==> src/rtl/golden_dispatch_if.sv <==
// golden_dispatch_if: shipment request, stage inputs and receiver drive/status signals.
`default_nettype none

interface golden_dispatch_if #(
    parameter int CNT_W = 8
) ();
    logic             ship_req;
    logic             ship_ready;
    logic             customs_ok;
    logic             transit_slot;
    logic             truck_arrive;
    logic             delivery_confirmed;
    logic             customs_cleared;
    logic             transit_ready;
    logic             arrived_on_truck;
    logic             ship_done;
    logic             ship_fail;
    logic [CNT_W-1:0] ship_count;

    modport master (
        output ship_req, customs_ok, transit_slot, truck_arrive, delivery_confirmed,
        input  ship_ready, customs_cleared, transit_ready, arrived_on_truck,
               ship_done, ship_fail, ship_count
    );

    modport slave (
        input  ship_req, customs_ok, transit_slot, truck_arrive, delivery_confirmed,
        output ship_ready, customs_cleared, transit_ready, arrived_on_truck,
               ship_done, ship_fail, ship_count
    );
endinterface

`default_nettype wire

==> src/rtl/golden_dispatch.sv <==
// golden_dispatch: staged shipment FSM with per-stage timeout and delivery counter.
// Optional GOLDEN_DISPATCH_RETRY_EN: first timeout of a shipment restarts at CUSTOMS.
`default_nettype none

module golden_dispatch #(
    parameter int TIMEOUT = 16,
    parameter int CNT_W   = 8
) (
    input  wire logic         clk,
    input  wire logic         rst_n,
    golden_dispatch_if.slave  dsp
);
    typedef enum logic [2:0] {
        S_IDLE    = 3'd0,
        S_CUSTOMS = 3'd1,
        S_TRANSIT = 3'd2,
        S_TRUCK   = 3'd3,
        S_CONFIRM = 3'd4,
        S_END     = 3'd5
    } state_t;

    localparam logic [7:0] TIMER_LAST = 8'(TIMEOUT - 1);

    state_t           state_q;
    logic [7:0]       timer_q;
    logic             ready_q;
    logic             cleared_q;
    logic             transit_q;
    logic             arrived_q;
    logic             done_q;
    logic             fail_q;
    logic [CNT_W-1:0] count_q;
`ifdef GOLDEN_DISPATCH_RETRY_EN
    logic             retry_q;
`endif

    logic exit_d;
    logic expired_d;

    always_comb begin
        exit_d = 1'b0;
        case (state_q)
            S_CUSTOMS: exit_d = dsp.customs_ok;
            S_TRANSIT: exit_d = dsp.transit_slot;
            S_TRUCK:   exit_d = dsp.truck_arrive;
            S_CONFIRM: exit_d = dsp.delivery_confirmed;
            default:   exit_d = 1'b0;
        endcase
        expired_d = (timer_q == TIMER_LAST);
    end

    always_ff @(posedge clk) begin
        if (!rst_n) begin
            state_q   <= S_IDLE;
            timer_q   <= 8'd0;
            ready_q   <= 1'b1;
            cleared_q <= 1'b0;
            transit_q <= 1'b0;
            arrived_q <= 1'b0;
            done_q    <= 1'b0;
            fail_q    <= 1'b0;
            count_q   <= '0;
`ifdef GOLDEN_DISPATCH_RETRY_EN
            retry_q   <= 1'b0;
`endif
        end else begin
            done_q <= 1'b0;
            fail_q <= 1'b0;
            case (state_q)
                S_IDLE: begin
                    if (dsp.ship_req) begin
                        state_q <= S_CUSTOMS;
                        timer_q <= 8'd0;
                        ready_q <= 1'b0;
`ifdef GOLDEN_DISPATCH_RETRY_EN
                        retry_q <= 1'b0;
`endif
                    end
                end
                S_CUSTOMS, S_TRANSIT, S_TRUCK, S_CONFIRM: begin
                    // Exit condition wins over a simultaneous timeout.
                    if (exit_d) begin
                        timer_q <= 8'd0;
                        case (state_q)
                            S_CUSTOMS: begin
                                state_q   <= S_TRANSIT;
                                cleared_q <= 1'b1;
                            end
                            S_TRANSIT: begin
                                state_q   <= S_TRUCK;
                                transit_q <= 1'b1;
                            end
                            S_TRUCK: begin
                                state_q   <= S_CONFIRM;
                                arrived_q <= 1'b1;
                            end
                            default: begin
                                state_q   <= S_END;
                                done_q    <= 1'b1;
                                count_q   <= count_q + 1'b1;
                                cleared_q <= 1'b0;
                                transit_q <= 1'b0;
                                arrived_q <= 1'b0;
                            end
                        endcase
                    end else if (expired_d) begin
                        timer_q   <= 8'd0;
                        cleared_q <= 1'b0;
                        transit_q <= 1'b0;
                        arrived_q <= 1'b0;
`ifdef GOLDEN_DISPATCH_RETRY_EN
                        if (!retry_q) begin
                            retry_q <= 1'b1;
                            state_q <= S_CUSTOMS;
                        end else begin
                            state_q <= S_END;
                            fail_q  <= 1'b1;
                        end
`else
                        state_q <= S_END;
                        fail_q  <= 1'b1;
`endif
                    end else begin
                        timer_q <= timer_q + 8'd1;
                    end
                end
                S_END: begin
                    state_q   <= S_IDLE;
                    ready_q   <= 1'b1;
                    timer_q   <= 8'd0;
                    cleared_q <= 1'b0;
                    transit_q <= 1'b0;
                    arrived_q <= 1'b0;
                end
                default: begin
                    state_q <= S_IDLE;
                    ready_q <= 1'b1;
                    timer_q <= 8'd0;
                end
            endcase
        end
    end

    assign dsp.ship_ready       = ready_q;
    assign dsp.customs_cleared  = cleared_q;
    assign dsp.transit_ready    = transit_q;
    assign dsp.arrived_on_truck = arrived_q;
    assign dsp.ship_done        = done_q;
    assign dsp.ship_fail        = fail_q;
    assign dsp.ship_count       = count_q;
endmodule

`default_nettype wire

==> src/flat_wrapper.sv <==
// flat-port wrapper written by rule: the top's interface ports become plain ports
module golden_dispatch_flat 
#(
    parameter int TIMEOUT = 16,
    parameter int CNT_W   = 8
)
  (clk, rst_n, dsp_ship_req, dsp_customs_ok, dsp_transit_slot, dsp_truck_arrive, dsp_delivery_confirmed, dsp_ship_ready, dsp_customs_cleared, dsp_transit_ready, dsp_arrived_on_truck, dsp_ship_done, dsp_ship_fail, dsp_ship_count);
  golden_dispatch_if #(.CNT_W(CNT_W)) dsp_i ();
  input  wire logic clk;
  input  wire logic rst_n;
  input wire logic [$bits(dsp_i.ship_req)-1:0] dsp_ship_req;
  input wire logic [$bits(dsp_i.customs_ok)-1:0] dsp_customs_ok;
  input wire logic [$bits(dsp_i.transit_slot)-1:0] dsp_transit_slot;
  input wire logic [$bits(dsp_i.truck_arrive)-1:0] dsp_truck_arrive;
  input wire logic [$bits(dsp_i.delivery_confirmed)-1:0] dsp_delivery_confirmed;
  output wire logic [$bits(dsp_i.ship_ready)-1:0] dsp_ship_ready;
  output wire logic [$bits(dsp_i.customs_cleared)-1:0] dsp_customs_cleared;
  output wire logic [$bits(dsp_i.transit_ready)-1:0] dsp_transit_ready;
  output wire logic [$bits(dsp_i.arrived_on_truck)-1:0] dsp_arrived_on_truck;
  output wire logic [$bits(dsp_i.ship_done)-1:0] dsp_ship_done;
  output wire logic [$bits(dsp_i.ship_fail)-1:0] dsp_ship_fail;
  output wire logic [$bits(dsp_i.ship_count)-1:0] dsp_ship_count;
  assign dsp_i.ship_req = dsp_ship_req;
  assign dsp_i.customs_ok = dsp_customs_ok;
  assign dsp_i.transit_slot = dsp_transit_slot;
  assign dsp_i.truck_arrive = dsp_truck_arrive;
  assign dsp_i.delivery_confirmed = dsp_delivery_confirmed;
  assign dsp_ship_ready = dsp_i.ship_ready;
  assign dsp_customs_cleared = dsp_i.customs_cleared;
  assign dsp_transit_ready = dsp_i.transit_ready;
  assign dsp_arrived_on_truck = dsp_i.arrived_on_truck;
  assign dsp_ship_done = dsp_i.ship_done;
  assign dsp_ship_fail = dsp_i.ship_fail;
  assign dsp_ship_count = dsp_i.ship_count;
  golden_dispatch #(.TIMEOUT(TIMEOUT), .CNT_W(CNT_W)) u_core (.clk(clk), .rst_n(rst_n), .dsp(dsp_i));
endmodule
==> config.mk <==
export PLATFORM = ihp-sg13g2
export DESIGN_NAME = golden_dispatch_flat
export DESIGN_NICKNAME = d
export VERILOG_FILES = /design/src/rtl/golden_dispatch_if.sv /design/src/rtl/golden_dispatch.sv /design/src/flat_wrapper.sv
export SDC_FILE = /design/constraint.sdc
export NUM_CORES = 1
export LEC_CHECK = 0
export BUFFER_PORTS_ARGS = -buffer_cell sg13g2_buf_2
export CAP_MARGIN = 10
export CORE_AREA = 18 18 102 105
export CTS_BUF_LIST = sg13g2_buf_4 sg13g2_buf_8
export DETAILED_ROUTE_END_ITERATION = 8
export DIE_AREA = 0 0 120 123
export GPL_ROUTABILITY_DRIVEN = 0
export SLEW_MARGIN = 30
export SYNTH_ARGS = -nofsm -noshare
export SYNTH_HDL_FRONTEND = slang
export SYNTH_SLANG_ARGS = --single-unit
==> constraint.sdc <==
create_clock -name clk -period 3 [get_ports clk]
set_input_delay 0.75 -clock clk [delete_from_list [all_inputs] [get_ports clk]]
set_output_delay 0.75 -clock clk [all_outputs]
set_load 0.005 [all_outputs]
==> reports/results.ini, run 1 <==
[outcome]
status=finished, final reports clean

[timing]
skew_ns=0.00294
slew_violations=0
setup_viol=0
rsz0062_at_grt=false
period_share=0.472
finalHoldViolCount=0
period_needed_ns=1.42
timing.fmax_ghz=0.706
fin_tns_setup_ns=0
drv_fanout=0
worst_pin_slew_ns=0.329
maxSlewHeadroom=0.869

[logic_synthesis]
yosysTopAreaCell=dfrbpq_1
synthXorXnorAreaFrac=0.0858
synthMuxAreaShare=0
synth.area.top_cells=dfrbpq_1 (52%), nor2_1 (6.4%), xor2_1 (5.5%), a21oi_1 (4.2%), nand2_1 (3.1%)
synthTopCellsByCount=dfrbpq_1 (25), nor2_1 (21), a21oi_1 (11), nand2_1 (10), xor2_1 (9)
yosys_warnings=1
synth_cell_type_count=30
syn_area_um2=2370
yosysMostFrequentCell=dfrbpq_1
synth.top_cell.area_share=0.517
ys_seq_elements=25
synth_area_per_cell_um2=17.0
synth_compound_area_frac=0.0827
synth_ff_type=dfrbpq_1
synth-seq-area-share=0.517
synth_comb_area_leader=simple AND/OR/NAND/NOR gates
yosys.area_share.simple=0.273
postSynthCellCount=139

[layout]
area_growth_pct=17.3
drive_above_1_share=0.162
final_core_util=0.400
fin_nets=197
diodes=0
n_fill_cell=462

[min_path]
worstHoldPathType=register to register

[detailed_routing]
ant_nets=0
avgRoutedWirePerCell_um=19.5
drc=0
via_per_inst=5.32
drt_first_pass_iters=4
drtIter0Drc=37
vias=1017
drt_wl_total_um=3730

[place]
dpl.hpwl_um=2930
io_buffers=20

[worst_setup_path]
cp_cell_sequence=buf_2 -> a21oi_1 -> nand3_1 -> a21oi_1 -> o21ai_1 -> a21oi_1
cp.arrival_ns=1.48
max_stage_delay_ns=0.19
crit_type=input pin to register
cp_slowest_cell=nand3_1
critPathRequiredTime_ns=3.07
critPathTopFamily=compound AO/OA/AOI/OAI gates
cp-start-kind=input pin
crit_buf_inv=1
worstPathMaxFanout=4
cp-end-kind=register
path_common_cell=a21oi_1

[clock_tree]
cts-htree-levels=2
cts-root-buf=buf_4
cts-resized-gates=0
clock_sinks=25
clk_pin_slew_ns=0.04
clk_path_buf_depth=2
cts_setup_buffers=0
clk_latency_ns=0.19
cts_tree=built
cts_hold_buf=0
cts_buffers=5

[die]
start_util=0.341
die_area_um2=14800
die_y_um=123
core_area_um2=6950
die_x_um=120
core.rowCount=22
io_pins=21
nWellTaps=0

[global_routing]
track_usage=0.0362
antenna_found_initial=0
grt_pass1_vias=1028
grt_pass1_wl_um=5980
grt_overflow=0
grt_max_degree=9

[pwr]
powerDensity_nw_per_um2=282
power_mw=0.783
peakVddDrop_uv=1470
p_leak_nw=264

[job]
maxCapViolCount=0

[sequential cells by signal, summed over array words and instances, names as in the netlist]
| signal | count |
|---|---|
| u_core.dsp.ship_count | 8 |
| u_core.timer_q | 8 |
| u_core.state_q | 3 |
| u_core.dsp.arrived_on_truck | 1 |
| u_core.dsp.customs_cleared | 1 |
| u_core.dsp.ship_done | 1 |
| u_core.dsp.ship_fail | 1 |
| u_core.dsp.ship_ready | 1 |
| u_core.dsp.transit_ready | 1 |
[routing by layer]
layer   track usage  up-vias  routed length (µm)
Metal1            -      576                   -
Metal2       0.0908      424                2130
Metal3       0.0570       17                1540
Metal5            0        -                   0
Metal4     0.000310        0                  65
[metrics by stage]
| step | hold WS (ns) | instance area, µm² | instances | setup WS (ns) |
|---|---|---|---|---|
| 5_1_grt | 0.321 | 2780 | 191 | 1.49 |
| 2_1_floorplan | 0.269 | 2540 | 163 | 1.56 |
| 6_report | 0.288 | 2780 | 191 | 1.58 |
| 3_5_place_dp | 0.281 | 2690 | 183 | 1.36 |
| 4_1_cts | 0.295 | 2780 | 191 | 1.57 |
| 3_3_place_gp | 0.272 | 2690 | 183 | 1.38 |
[layout make-up]
type	count	area, µm²	area share
tie	25	181	0.0653
clock inverter	3	16.3	0.00587
clock buffer	5	72.6	0.0261
multi-input combinational	104	1050	0.377
sequential	25	1220	0.441
timing repair buffer	24	210	0.0757
inverter	5	27.2	0.00979
[path summary, 6_finish.rpt]
kind | from | to | slack [ns] | cells past startpoint
min | u_core.dsp.transit_ready | u_core.dsp.transit_ready | 0.29 | 2
max reg2reg | u_core.state_q[2] | u_core.timer_q[0] | 1.74 | 6
min reg2reg | u_core.dsp.transit_ready | u_core.dsp.transit_ready | 0.29 | 2
max | dsp_truck_arrive | u_core.dsp.customs_cleared | 1.58 | 6
[cell families after synthesis]
kind of cell / after synthesis
simple gates: 69
flops: 25
compound gates: 21
xor+xnor: 14
buf+inv: 9
other cells: 1
[worst min-delay path, delay by kind of cell, from the launching register on]
family | cells | cell delay (ns)
compound gates | 1 | 0.04
simple gates | 1 | 0.03
flops | 1 | 0.18
[power breakdown]
part / switching (mW) / internal (mW)
Sequential: 0.0187 / 0.492
Combinational: 0.0775 / 0.0593
Clock: 0.0708 / 0.0646
[cells in the final DEF, fill, tap and decap left out, drive strengths merged]
cell / count
a21o: 1
a21oi: 11
a22oi: 1
and2: 3
and3: 2
and4: 3
buf: 29
dfrbpq: 25
inv: 8
nand2: 11
nand2b: 2
nand3: 6
nand3b: 2
nand4: 6
nor2: 21
nor2b: 5
nor3: 4
nor4: 3
o21ai: 8
or3: 1
tiehi: 25
xnor2: 5
xor2: 9
No activity file was read; power rests on OpenSTA's default activity.
==> inputs of run 2 (changes only) <==
==> constraint.sdc (replaced) <==
create_clock -name clk -period 1.2 [get_ports clk]
set_input_delay 0.3 -clock clk [delete_from_list [all_inputs] [get_ports clk]]
set_output_delay 0.3 -clock clk [all_outputs]
set_load 0.005 [all_outputs]
==> reports/results.ini, run 2 (same netlist as run 1, synthesis figures left out) <==
[place]
io_buffers=20
dpl.hpwl_um=2940
placed_cell_area_um2=2770
placed_cells=191
dp_slack_ns=-0.000602

[detailed_routing]
avgRoutedWirePerCell_um=18.8
metal4_length_um=14
drt_first_pass_iters=4
metal2Wirelength_um=2130
drc=0
wl_metal3_um=1610
drtIter0Drc=42
via_per_inst=5.14
drt_wl_total_um=3750
vias=1027
ant_nets=0

[clock_tree]
clock_sinks=25
clk_pin_slew_ns=0.05
clk_latency_ns=0.20
clk_path_buf_depth=2
cts_buffers=5
cts-htree-levels=2
cts-root-buf=buf_4
cts_tree=built
cts_hold_buf=0

[pwr]
p_sw_frac=0.218
p_leak_nw=264
p_sw_mw=0.440
seqPwrFrac=0.634
p_int_mw=1.57
powerDensity_nw_per_um2=699
p_clk_frac=0.174
power_frac_comb=0.192
power_mw=2.01
peakVddDrop_uv=3670

[timing]
slew_violations=0
skew_ns=0.00600
fin_tns_setup_ns=0
period_share=0.931
worst_pin_slew_ns=0.265
finalHoldViolCount=0
timing.final.ws_setup_ns=0.0829
period_needed_ns=1.12
hold_ws_ns=0.288
maxSlewHeadroom=0.894
drv_fanout=0
timing.fmax_ghz=0.895
setup_viol=0

[layout]
stdcell_count=200
drive_above_1_share=0.185
final_core_util=0.415
fin_nets=206
n_fill_cell=439
final_common_cell=tiehi
fin_area_um2=2880
diodes=0
area_growth_pct=21.7
layout.cells.most_common_list=tiehi (25), dfrbpq_1 (24), buf_2 (22), nor2_1 (21)
multiInputGateArea_um2=1060
regArea_um2=1230

[die]
io_pins=21
nWellTaps=0
die_area_um2=14800
core.rowCount=22
start_util=0.341
die_x_um=120
core_area_um2=6950
die_y_um=123

[worst_setup_path]
max_stage_delay_ns=0.24
reg2reg_slack_ns=0.08
critPathRequiredTime_ns=1.28
cp-start-kind=register
cp_slowest_cell=dfrbpq_2
crit_type=register to register
cp_cell_sequence=buf_2 -> nand2b_1 -> nand3_1 -> nand2_2 -> o21ai_1 -> buf_2 -> nor3_2
reg2reg_depth=7
worstPathMaxFanout=8
path_common_cell=buf_2
cp-end-kind=register
cp.arrival_ns=1.20

[job]
maxCapViolCount=0

[min_path]
whs_path_depth=2
worstHoldPathType=register to register

[global_routing]
grt_max_degree=9
antenna_found_initial=0
grt_pass1_vias=1043
grt_overflow=0
track_usage=0.0367
grt_pass1_wl_um=5980

[outcome]
status=finished, final reports clean

-- run 2: power by group through the flow --
stage	logic, mW	clock network [mW]	registers [mW]
floorplan	0.276	0	1.28
global placement	0.375	0	1.29
detailed placement	0.376	0	1.29
CTS	0.382	0.367	1.28
global route	0.431	0.400	1.28
finish	0.386	0.351	1.28
-- run 2: timing repair --
action	4_1_cts	5_1_grt
setup buffers	0	1
endpoints found under the setup margin	2	9
gates resized for setup	2	2
hold endpoints to repair	0	0
pin swaps	1	3
-- run 2: cell type report --
type                       instances  area share
sequential                        25       0.425
multi-input combinational        104       0.369
timing repair buffer              33       0.103
tie                               25      0.0629
clock buffer                       5      0.0252
inverter                           5     0.00944
clock inverter                     3     0.00566
-- run 2: critical path: cells and delay by family (launching register included) --
family                 cells  cell delay, ns
AO/OA/AOI/OAI              1            0.07
buffers and inverters      2            0.23
flip-flops                 1            0.24
AND/OR/NAND/NOR            4            0.46
-- run 2: layer usage --
metal   global-route usage  share of wire  vias up
Metal2              0.0924           0.57      432
Metal4                   0         0.0037        0
Metal5                   0              0        -
Metal3              0.0578           0.43        4
Metal1                   -              -      591
-- run 2: final timing paths --
path | start | end
worst max-delay path | u_core.state_q[1] | u_core.timer_q[0]
worst min register to register | u_core.dsp.transit_ready | u_core.dsp.transit_ready
worst max register to register | u_core.state_q[1] | u_core.timer_q[0]
worst min-delay path | u_core.dsp.transit_ready | u_core.dsp.transit_ready
==> inputs of run 3 (changes only) <==
--- a/config.mk
+++ b/config.mk
@@ -5,6 +5,7 @@
 export SDC_FILE = /design/constraint.sdc
 export NUM_CORES = 1
 export LEC_CHECK = 0
+export ABC_AREA = 1
 export BUFFER_PORTS_ARGS = -buffer_cell sg13g2_buf_2
 export CAP_MARGIN = 10
 export CORE_AREA = 18 18 102 105
==> reports/results.ini, run 3 <==
[layout]
fin_area_um2=2950
drive_above_1_share=0.205
layout.cells.most_common_list=inv_1 (25), nor2_1 (25), tiehi (25), buf_2 (23), dfrbpq_1 (23)
fin_nets=235
area_growth_pct=23.3
diodes=0

[pwr]
p_leak_nw=258
powerDensity_nw_per_um2=818
peakVddDrop_uv=2960

[die]
die_area_um2=14800
core_area_um2=6950
die_y_um=123
nWellTaps=0
io_pins=21
core.rowCount=22
die_x_um=120
start_util=0.345

[worst_setup_path]
cp_cell_sequence=nor2_2 -> nand3_1 -> nor3_2 -> nand2_2 -> nor3_2 -> nor2_1 -> nor3_1
path_common_cell=nor3_2
crit_buf_inv=0
crit_type=register to register
cp-end-kind=register
worstPathMaxFanout=5
critPathTopFamily=simple AND/OR/NAND/NOR gates
cp_slowest_cell=dfrbpq_2
max_stage_delay_ns=0.21
cp.arrival_ns=1.15
critPathRequiredTime_ns=1.26
cp-start-kind=register

[logic_synthesis]
synth.top_cell.area_share=0.511
synth-seq-area-share=0.511
syn_area_um2=2400
synth_ff_type=dfrbpq_1
synth_cell_type_count=24
postSynthCellCount=161
ys_seq_elements=25
synth_area_per_cell_um2=14.9
yosysTopAreaCell=dfrbpq_1
synth.area.top_cells=dfrbpq_1 (51%), nor2_1 (7.6%), nor3_1 (5.3%), nand2_1 (5.2%), inv_1 (5.0%)
synthTopCellsByCount=dfrbpq_1 (25), nor2_1 (25), inv_1 (22), nand2_1 (17), nor3_1 (14)
yosys_warnings=1

[timing]
skew_ns=0.00250
timing.final.ws_setup_ns=0.113
maxSlewHeadroom=0.908
setup_viol=0
timing.fmax_ghz=0.920
finalHoldViolCount=0
drv_fanout=0
period_share=0.906
fin_tns_setup_ns=0
slew_violations=0
period_needed_ns=1.09
worst_pin_slew_ns=0.231

[place]
dp_slack_ns=0.0363
io_buffers=20
placed_cell_area_um2=2810
dpl.hpwl_um=2880

[clock_tree]
clk_latency_ns=0.19
cts-htree-levels=2
cts_tree=built
cts_buffers=5
clk_pin_slew_ns=0.05
clock_sinks=25
cts-root-buf=buf_4
cts_hold_buf=0
clk_path_buf_depth=2

[global_routing]
grt_overflow=0
antenna_found_initial=0
grt_pass1_vias=1094
grt_pass1_wl_um=6000
track_usage=0.0362
grt_max_degree=9

[min_path]
worstHoldPathType=input pin to register

[outcome]
status=finished, final reports clean

[detailed_routing]
drt_first_pass_iters=4
ant_nets=0
avgRoutedWirePerCell_um=15.8
vias=1085
drt_wl_total_um=3620
drtIter0Drc=48
drc=0
via_per_inst=4.74

[job]
maxCapViolCount=0

==> run 3: cell types whose count changed in the layout (fill, tap and decap cells not counted), sizes merged, moves of 7 or more <==
cell and delta:
inv +17, nand2 +12, nor2 +8, nor3 +13, xor2 -7
==> run 3: metrics by stage <==
step | cells | power [mW] | util | hold slack (ns)
after global placement | 215 | 2.08 | 0.404 | 0.284
final | 229 | 2.42 | 0.425 | 0.281
after CTS | 223 | 2.43 | 0.417 | 0.277
after detailed placement | 215 | 2.08 | 0.404 | 0.287
after floorplan | 185 | 1.90 | - | 0.270
after global routing | 229 | 2.57 | 0.425 | 0.275
==> run 3: power by group <==
group | total, mW | switching (mW) | internal [mW]
sequential | 1.35 | 0.0499 | 1.30
combinational | 0.725 | 0.416 | 0.310
clock | 0.342 | 0.180 | 0.162
total | 2.42 | 0.646 | 1.77
==> run 3: worst register-to-register path: stages, from the launching register on <==
cell	delay, ns
dfrbpq_2	0.21
nor2_2	0.11
nand3_1	0.14
nor3_2	0.15
nand2_2	0.11
nor3_2	0.10
nor2_1	0.05
nor3_1	0.09
==> run 3: cell families (layout without fill, tap and decap cells) <==
| logic type | count (synthesis) | in the layout | share of synthesized area |
|---|---|---|---|
| xor gates and xnor gates | 4 | 4 | 0.0242 |
| DFF | 25 | 25 | 0.511 |
| other | 1 | 25 | 0.00303 |
| AOI/OAI and AO/OA | 11 | 11 | 0.0432 |
| buffers and inverters | 25 | 69 | 0.0659 |
| and+or+nand+nor | 95 | 95 | 0.352 |
==> run 3: area by class of cell <==
class / instances / area [µm²]
clock buffers: 5 / 72.6
clock inverters: 3 / 16.3
fillers: 444 / 3990
inverters: 22 / 120
multi-input cells: 110 / 1010
flip-flops and latches: 25 / 1230
tie cells: 25 / 181
repair buffers: 39 / 325
==> run 3: final timing paths <==
check	startpoint	endpoint	slack [ns]	depth (start not counted)
max	u_core.state_q[1]	u_core.dsp.ship_count[5]	0.11	7
min	rst_n	u_core.dsp.customs_cleared	0.28	3
max reg2reg	u_core.state_q[1]	u_core.dsp.ship_count[5]	0.11	7
min reg2reg	u_core.timer_q[2]	u_core.timer_q[2]	0.30	2
==> run 3: what timing repair did <==
| action | in CTS | in global routing |
|---|---|---|
| setup endpoints to repair | 0 | 12 |
| gates resized for setup | 0 | 6 |
| setup buffers | 0 | 6 |
==> run 3: layer usage <==
| layer | GRT usage | up-vias | wire [µm] |
|---|---|---|---|
| Metal5 | 0 | - | 0 |
| Metal4 | 0 | 0 | 39 |
| Metal3 | 0.0556 | 12 | 1410 |
| Metal2 | 0.0930 | 437 | 2170 |
| Metal1 | - | 636 | - |
